**src/rtl/rip_add_seq_pkg.sv**
```systemverilog
// rip_add_seq_pkg
// Shared definitions for the nibble-serial adder sequencer: nibble width,
// FSM state type and a helper that sizes the nibble index register.
// No ports (package).

package rip_add_seq_pkg;

  // Width of one slice handled by the shared ripple adder each cycle.
  localparam int NIB_W = 4;

  typedef enum logic [1:0] {
    IDLE = 2'd0,
    RUN  = 2'd1,
    DONE = 2'd2
  } rip_add_seq_state_t;

  // Bits needed to count nibbles 0..n-1; never narrower than one bit.
  function automatic int idx_w(input int n);
    return (n <= 2) ? 1 : $clog2(n);
  endfunction

endpackage

```
**src/rtl/rip_add.sv**
```systemverilog
// rip_add
// Purely combinational 4-bit ripple-carry adder: {Cout,Sum} = A + B + Cin.
// Ports:
//   A, B  in  4  addends
//   Cin   in  1  carry in to bit 0
//   Sum   out 4  sum bits
//   Cout  out 1  carry out of bit 3

module rip_add (
  input  logic [3:0] A,
  input  logic [3:0] B,
  input  logic       Cin,
  output logic [3:0] Sum,
  output logic       Cout
);

  logic [4:0] c;

  // One full adder per bit, carry rippling from bit 0 upwards.
  always_comb begin
    c    = '0;
    Sum  = '0;
    c[0] = Cin;
    for (int i = 0; i < 4; i++) begin
      Sum[i]   = A[i] ^ B[i] ^ c[i];
      c[i + 1] = (A[i] & B[i]) | (A[i] & c[i]) | (B[i] & c[i]);
    end
    Cout = c[4];
  end

endmodule

```
**src/rtl/rip_add_seq.sv**
```systemverilog
// rip_add_seq
// Adds two WIDTH-bit operands by reusing one 4-bit ripple adder, one nibble
// per cycle (LSB nibble first), chaining the carry through a register.
// Operands arrive on a valid/ready handshake and the result leaves on another.
// WIDTH must be a multiple of 4 and at least 8.
// Optional feature: define RIP_ADD_SEQ_OVF_EN to add the signed overflow
// output 'ovf'.
// Ports:
//   clk        in  1      rising-edge clock
//   rst        in  1      synchronous active-high reset
//   in_valid   in  1      operands presented
//   in_ready   out 1      high in IDLE only
//   a, b       in  WIDTH  addends, sampled at the accept edge only
//   cin        in  1      carry into nibble 0
//   out_valid  out 1      result held in DONE
//   out_ready  in  1      consumer takes the result
//   sum        out WIDTH  registered result
//   cout       out 1      carry out of the top nibble
//   busy       out 1      high while nibbles are being added
//   ovf        out 1      signed overflow (RIP_ADD_SEQ_OVF_EN only)

module rip_add_seq
  import rip_add_seq_pkg::*;
#(
  parameter int WIDTH = 16
) (
  input  logic             clk,
  input  logic             rst,
  input  logic             in_valid,
  output logic             in_ready,
  input  logic [WIDTH-1:0] a,
  input  logic [WIDTH-1:0] b,
  input  logic             cin,
  output logic             out_valid,
  input  logic             out_ready,
  output logic [WIDTH-1:0] sum,
  output logic             cout,
`ifdef RIP_ADD_SEQ_OVF_EN
  output logic             ovf,
`endif
  output logic             busy
);

  localparam int NIB = WIDTH / NIB_W;
  localparam int IW  = idx_w(NIB);

  rip_add_seq_state_t state, next_state;

  logic [WIDTH-1:0] a_reg, b_reg, sum_reg;
  logic             carry;
  logic [IW-1:0]    idx;
  logic [IW+1:0]    nib_base;
  logic             last_nib;
  logic             accept;

  logic [NIB_W-1:0] add_a, add_b, add_sum;
  logic             add_cout;

  // Bit offset of the current nibble (idx * 4).
  assign nib_base = {idx, 2'b00};
  assign last_nib = (idx == IW'(NIB - 1));
  assign accept   = in_valid && in_ready;

  assign add_a = a_reg[nib_base +: NIB_W];
  assign add_b = b_reg[nib_base +: NIB_W];

  rip_add u_add (
    .A    (add_a),
    .B    (add_b),
    .Cin  (carry),
    .Sum  (add_sum),
    .Cout (add_cout)
  );

  // The carry register doubles as cout: it holds the final carry in DONE and
  // nothing touches it again until the next accept.
  assign sum  = sum_reg;
  assign cout = carry;

  // State register.
  always_ff @(posedge clk) begin
    if (rst) state <= IDLE;
    else     state <= next_state;
  end

  // Next-state and handshake/status decode.
  always_comb begin
    next_state = state;
    in_ready   = 1'b0;
    out_valid  = 1'b0;
    busy       = 1'b0;
    case (state)
      IDLE: begin
        in_ready = 1'b1;
        if (in_valid) next_state = RUN;
      end
      RUN: begin
        busy = 1'b1;
        if (last_nib) next_state = DONE;
      end
      DONE: begin
        out_valid = 1'b1;
        if (out_ready) next_state = IDLE;
      end
      default: next_state = IDLE;
    endcase
  end

  // Datapath: capture operands on accept, then fold one nibble per RUN cycle
  // into the result while carrying between nibbles. DONE leaves everything
  // untouched so the result stays stable under backpressure.
  always_ff @(posedge clk) begin
    if (rst) begin
      a_reg   <= '0;
      b_reg   <= '0;
      sum_reg <= '0;
      carry   <= 1'b0;
      idx     <= '0;
    end else begin
      if (accept) begin
        a_reg   <= a;
        b_reg   <= b;
        carry   <= cin;
        idx     <= '0;
        sum_reg <= '0;
      end else if (state == RUN) begin
        sum_reg[nib_base +: NIB_W] <= add_sum;
        carry                      <= add_cout;
        idx                        <= last_nib ? '0 : idx + IW'(1);
      end
    end
  end

`ifdef RIP_ADD_SEQ_OVF_EN
  // Overflow is judged when the top nibble is written, using that nibble's
  // fresh sum bit as the result MSB; it is dropped again on leaving DONE.
  always_ff @(posedge clk) begin
    if (rst) begin
      ovf <= 1'b0;
    end else if (state == RUN && last_nib) begin
      ovf <= (a_reg[WIDTH-1] == b_reg[WIDTH-1]) &&
             (add_sum[NIB_W-1] != a_reg[WIDTH-1]);
    end else if (state == DONE && out_ready) begin
      ovf <= 1'b0;
    end
  end
`endif

endmodule

```
**config.mk**
```make
export PLATFORM = asap7
export DESIGN_NAME = rip_add_seq
export DESIGN_NICKNAME = d
export VERILOG_FILES = /design/src/rtl/rip_add_seq_pkg.sv /design/src/rtl/rip_add.sv /design/src/rtl/rip_add_seq.sv
export SDC_FILE = /design/constraint.sdc
export NUM_CORES = 1
export LEC_CHECK = 0
export BUFFER_PORTS_ARGS = -buffer_cell BUFx4_ASAP7_75t_R
export CORE_MARGIN = 1
export CORE_UTILIZATION = 50
export CORNER = TC
export CTS_CLUSTER_DIAMETER = 20
export DETAILED_ROUTE_END_ITERATION = 8
export GPL_TIMING_DRIVEN = 0
export PLACE_DENSITY = 0.78
export REMOVE_ABC_BUFFERS = 1
export SYNTH_ARGS = -nofsm -noshare
export SYNTH_HDL_FRONTEND = slang
export SYNTH_SLANG_ARGS = --single-unit
```
**constraint.sdc**
```tcl
# times in ps, capacitances in fF
create_clock -name clk -period 390 [get_ports clk]
set_input_delay 78 -clock clk [delete_from_list [all_inputs] [get_ports clk]]
set_output_delay 78 -clock clk [all_outputs]
set_load 2 [all_outputs]
```
==> flow_summary.toml, run 1 <==
[run_status]
status = "complete, no violations"

[global_routing]
overflow = 0
grt_use_total_pct = 7.25
grt_max_degree = 35
grt_pass1_vias = 2363
grt_first_pass_wirelength_um = 1040

[sta]
setup_slack_ps = 3.71
rsz0062_at_grt = "true"
hold_violations = 0
min_period_ps = 386
fmax_mhz = 2590
fin_skew_ps = 5.34
tns_ps = 0
max_slew_margin_pct = 42.7
worst_pin_slew_ps = 183
setup_viol = 0
report.final.slew_viol_count = 0
finalCritPeriodShare_pct = 99.0

[pwr]
switching_share_pct = 27.5
intPower_uw = 235
cellPowerDensity_nw_per_um2 = 7500
clockPowerShare_pct = 21.2
power_leakage_uw = 0.0403
comb_power_share_pct = 23.6
pwr-share-seq_pct = 55.2
p_total_uw = 324
switchingPower_uw = 89.0
peakVddDrop_v = 0.00204

[clock_network]
cts_tree = "done"
tritoncts.num_buffers = 5
cts.clk_slew.worst_paths_ps = 45
cts-root-buf = "BUFx2"
clk_latency_ps = 58
htree_num_levels = 2
clockBufferDepth = 2
clock-sinks = 53
ctsHoldBuffers = 0

[die]
die_area_um2 = 108
fp.coreArea_um2 = 67.8
initial_core_util_pct = 52.2
die_w_um = 10.4
die_h_um = 10.4
rows = 30
ios = 57

[detailed_routing]
dr_wl_m3_um = 284
ant_nets = 0
drt_drc_violations_left = 0
drtIter0Drc = 90
num_vias = 2530
drt-total-wl_um = 633
m2_length_um = 256
first_pass_iters = 3
vias_per_cell = 6.50
wl_m4_um = 61
wl_per_cell_um = 1.63

[final_layout]
num_antenna_cells = 0
drive_above_1_share_pct = 44.4
fin_util_pct = 63.7
syn2layout_area_growth_pct = 21.9
fillers = 392
nets = 369

[synth]
syn_avg_cell_area_um2 = 0.128
ys.flop_type = "DFFHQNx1"
yosysTopAreaCell = "DFFHQNx1"
synth-seq-cells = 53
ys_async_sr_fraction_pct = 0
synth_top_area_share_pct = 43.6
yosys_warnings = 1
ys_seq_area_share_pct = 43.6
synth_area_leaders = "DFFHQNx1 (44%), OA211x2 (19%), NAND2x1 (11%)"
syn-instance-count = 276
syn_area_um2 = 35.4
synth_cell_type_count = 21

[placement]
numPortBuffers = 56
gp_congestion = 0.503
dp_slack_ps = -133
dp_hpwl_um = 442

[critical_path]
crit_arrival_ps = 450
worst-path-max-fanout = 7
endpoint_kind = "register"
critPathKind = "register to register"
cp.required_ps = 454
crit_path_start_kind = "register"

[worst_hold_path]
hp-class = "input pin to register"

[flow_run]
drv_cap = 0
power groups by stage:
stage | sequential [µW] | clock, µW | combinational, µW
4_1_cts | 179 | 68.3 | 76.7
3_3_place_gp | 187 | 0 | 72.7
5_1_grt | 179 | 72.3 | 80.3
2_1_floorplan | 186 | 0 | 53.5
6_report | 179 | 68.7 | 76.4
3_5_place_dp | 187 | 0 | 74.1
per-layer routing:
layer,up-vias,GRT usage [%],part of all wire (%)
M6,0,0,0
M3,133,13.1,45
M5,0,3.04,4.6
M1,1020,-,-
M2,1348,16.6,40
M4,29,3.03,9.6
M7,-,0,0
final cells by class:
| cell class | count | area, µm² | share of cell area (%) |
|---|---|---|---|
| Clock buffer | 7 | 0.554 | 1.28 |
| Multi-Input combinational cell | 163 | 16.7 | 38.7 |
| Sequential cell | 53 | 15.5 | 35.9 |
| Inverter | 41 | 1.81 | 4.19 |
| Timing Repair Buffer | 65 | 6.85 | 15.9 |
| Tap cell | 60 | 1.75 | 4.05 |
kinds of logic after synthesis:
| group | after synthesis | synth area share, % |
|---|---|---|
| AOI/OAI and AO/OA | 92 | 27.8 |
| and+or+nand+nor | 64 | 15.8 |
| buffers and inverters | 60 | 9.22 |
| DFF | 53 | 43.6 |
| adders and majority gates | 4 | 2.10 |
| xor gates and xnor gates | 3 | 1.40 |
cell usage after synthesis, types with 3 or more instances:
cell type	count
AND2x2	6
NAND2x1	45
OA21x2	3
AOI21x1	3
NOR2x1	6
DFFHQNx1	53
FAx1	3
AO21x1	28
INVx1	40
OA211x2	57
BUFx2	18
OR3x1	5
critical path: stages, from the launching register on:
cell	delay (ps)
DFFHQNx3	88
INVx1	39
AO21x1	28
OA21x2	24
FAx1	28
FAx1	29
INVx1	18
FAx1	37
INVx1	15
MAJx2	27
OR2x2	22
OA211x2	36
cell usage in the layout, fill, tap and decap left out:
master,count
XNOR2x2,1
AO21x2,1
BUFx6f,4
AO21x1,28
BUFx3,4
BUFx4f,1
DFFHQNx2,1
OA21x2,3
OR3x1,5
NOR2x1,6
INVx1,40
OA211x2,57
BUFx4,56
AND2x2,6
MAJx2,1
OR2x2,1
XNOR2x1,1
XOR2x2,1
NAND2x1,45
AOI21x1,3
INVx2,1
AND3x1,1
BUFx10,1
BUFx2,6
DFFHQNx1,51
FAx1,3
DFFHQNx3,1
stage by stage:
| stage | instances | hold slack (ps) | area (µm²) |
|---|---|---|---|
| global route | 389 | 26.4 | 43.2 |
| finish | 389 | 29.7 | 43.2 |
| global placement | 373 | 78.6 | 41.4 |
| detailed placement | 376 | 79.8 | 41.9 |
| CTS | 389 | 28.7 | 43.2 |
| floorplan | 257 | 72.7 | 34.0 |
timing repair:
item	4_1_cts	5_1_grt
setup buffers	7	0
pin swaps	3	0
gates resized for setup	3	0
endpoints found under the setup margin	17	7
worst paths after layout:
| kind | slack (ps) | end | startpoint | depth (start not counted) |
|---|---|---|---|---|
| worst max-delay path | 4 | cout$_SDFFE_PP0P_ | idx[1]$_SDFFE_PP0P_ | 11 |
| worst min-delay path | 30 | state[0]$_SDFFE_PP0P_ | rst | 2 |
| worst max register to register | 4 | cout$_SDFFE_PP0P_ | idx[1]$_SDFFE_PP0P_ | 11 |
| worst min register to register | 74 | state[1]$_SDFFE_PP0P_ | state[0]$_SDFFE_PP0P_ | 3 |
Note: power is estimated with default switching activity, not from simulation.
==> run 2, diff against run 1 <==
--- a/config.mk
+++ b/config.mk
@@ -13,6 +13,7 @@
 export DETAILED_ROUTE_END_ITERATION = 8
 export GPL_TIMING_DRIVEN = 0
 export PLACE_DENSITY = 0.78
+export RECOVER_POWER = 100
 export REMOVE_ABC_BUFFERS = 1
 export SYNTH_ARGS = -nofsm -noshare
 export SYNTH_HDL_FRONTEND = slang
==> flow_summary.toml, run 2 (synthesis results as in run 1) <==
[critical_path]
critPathKind = "register to register"
worst-path-max-fanout = 7
timing.rr.start = "idx[1]$_SDFFE_PP0P_"
endpoint_kind = "register"
cp.required_ps = 453
crit_arrival_ps = 450
crit_path_start_kind = "register"
crit_start = "idx[1]$_SDFFE_PP0P_"

[detailed_routing]
drt-total-wl_um = 632
first_pass_iters = 3
ant_nets = 0
drtIter0Drc = 91
wl_per_cell_um = 1.62
m2_length_um = 254
wl_m4_um = 62
top_layer_used = "M5"
drt_drc_violations_left = 0
num_vias = 2520
dr_wl_m3_um = 285
vias_per_cell = 6.48

[pwr]
p_total_uw = 322
cellPowerDensity_nw_per_um2 = 7520
peakVddDrop_v = 0.00203
power_leakage_uw = 0.0397

[final_layout]
layout_common_cells = "OA211x2 (57), BUFx4 (56), DFFHQNx1 (51), NAND2x1 (45), INVx1 (40)"
num_antenna_cells = 0
nets = 369
final_common_cell = "OA211x2"
drive_above_1_share_pct = 44.4
syn2layout_area_growth_pct = 21.1

[global_routing]
grt_first_pass_wirelength_um = 1040
grt_use_total_pct = 7.25
grt_max_degree = 35
grt_pass1_vias = 2363
overflow = 0

[die]
die_w_um = 10.4
rows = 30
die_area_um2 = 108
fp.coreArea_um2 = 67.8
die_h_um = 10.4
initial_core_util_pct = 52.2
ios = 57

[sta]
min_period_ps = 387
max_slew_margin_pct = 42.9
rsz0062_at_grt = "true"
setup_slack_ps = 2.83
worst_pin_slew_ps = 183
report.final.slew_viol_count = 0
fin_skew_ps = 5.51
finalCritPeriodShare_pct = 99.3
setup_viol = 0
fmax_mhz = 2580
hold_slack_ps = 29.3
hold_violations = 0

[placement]
gp_congestion = 0.503
dp_slack_ps = -133
dp_hpwl_um = 442
numPortBuffers = 56

[clock_network]
cts.clk_slew.worst_paths_ps = 45
cts_tree = "done"
clk_latency_ps = 57
ctsHoldBuffers = 0
clockBufferDepth = 2
htree_num_levels = 2
tritoncts.num_buffers = 5
clock-sinks = 53
cts-root-buf = "BUFx2"

[worst_hold_path]
min-delay-start = "rst"
hp-class = "input pin to register"

[flow_run]
drv_cap = 0

[run_status]
status = "complete, no violations"
[run 2: cell types whose count changed in the layout (fill, tap and decap cells not counted)]
cell and delta:
BUFx2 +3, BUFx6f -2, BUFx10 -1
[run 2: layout make-up]
type | instances | area (µm²)
clock buffers | 7 | 0.554
multi-input cells | 163 | 16.7
inverters | 41 | 1.81
flip-flops and latches | 53 | 15.5
well taps | 60 | 1.75
repair buffers | 65 | 6.58
fillers | 393 | 24.9
[run 2: worst max-delay path, cell delays in order (launching register included)]
cell and delay [ps]:
DFFHQNx3 88, INVx1 38, AO21x1 28, OA21x2 24, FAx1 29, FAx1 30
INVx1 18, FAx1 37, INVx1 15, MAJx2 27, OR2x2 22, OA211x2 36
[run 2: stage by stage]
stage	util, %	area (µm²)	std cells	TNS, ps
after global placement	61.1	41.4	373	-2166
after detailed placement	61.8	41.9	376	-1563
after CTS	63.7	43.2	389	0
after global routing	63.2	42.9	389	-38.1
after floorplan	-	34.0	257	-712
final	63.2	42.9	389	0
[run 2: where the power goes]
part           switching, µW  leakage, µW  internal (µW)  total, µW
sequential              6.31       0.0120            172        179
combinational           34.2       0.0271           40.7       75.0
clock                   48.3     0.000546           20.3       68.7
total                   88.9       0.0397            233        322
[run 2: path summary, 6_finish.rpt]
path	endpoint	cells after the start	slack, ps
hold / removal	state[1]$_SDFFE_PP0P_	2	29
setup reg to reg	cout$_SDFFE_PP0P_	11	3
setup / recovery	cout$_SDFFE_PP0P_	11	3
hold reg to reg	state[1]$_SDFFE_PP0P_	3	74
[run 2: timing repair]
action,in CTS,in global routing
endpoints found under the hold margin,0,0
setup buffers,7,0
setup endpoints to repair,17,7
pin swaps,3,0
gates resized for setup,3,0
[run 2: per-layer routing]
metal / global-route usage [%] / vias up
M1: - / 1020
M2: 16.6 / 1339
M3: 13.1 / 132
M4: 3.03 / 29
M5: 3.04 / 0
M6: 0 / 0
M7: 0 / -
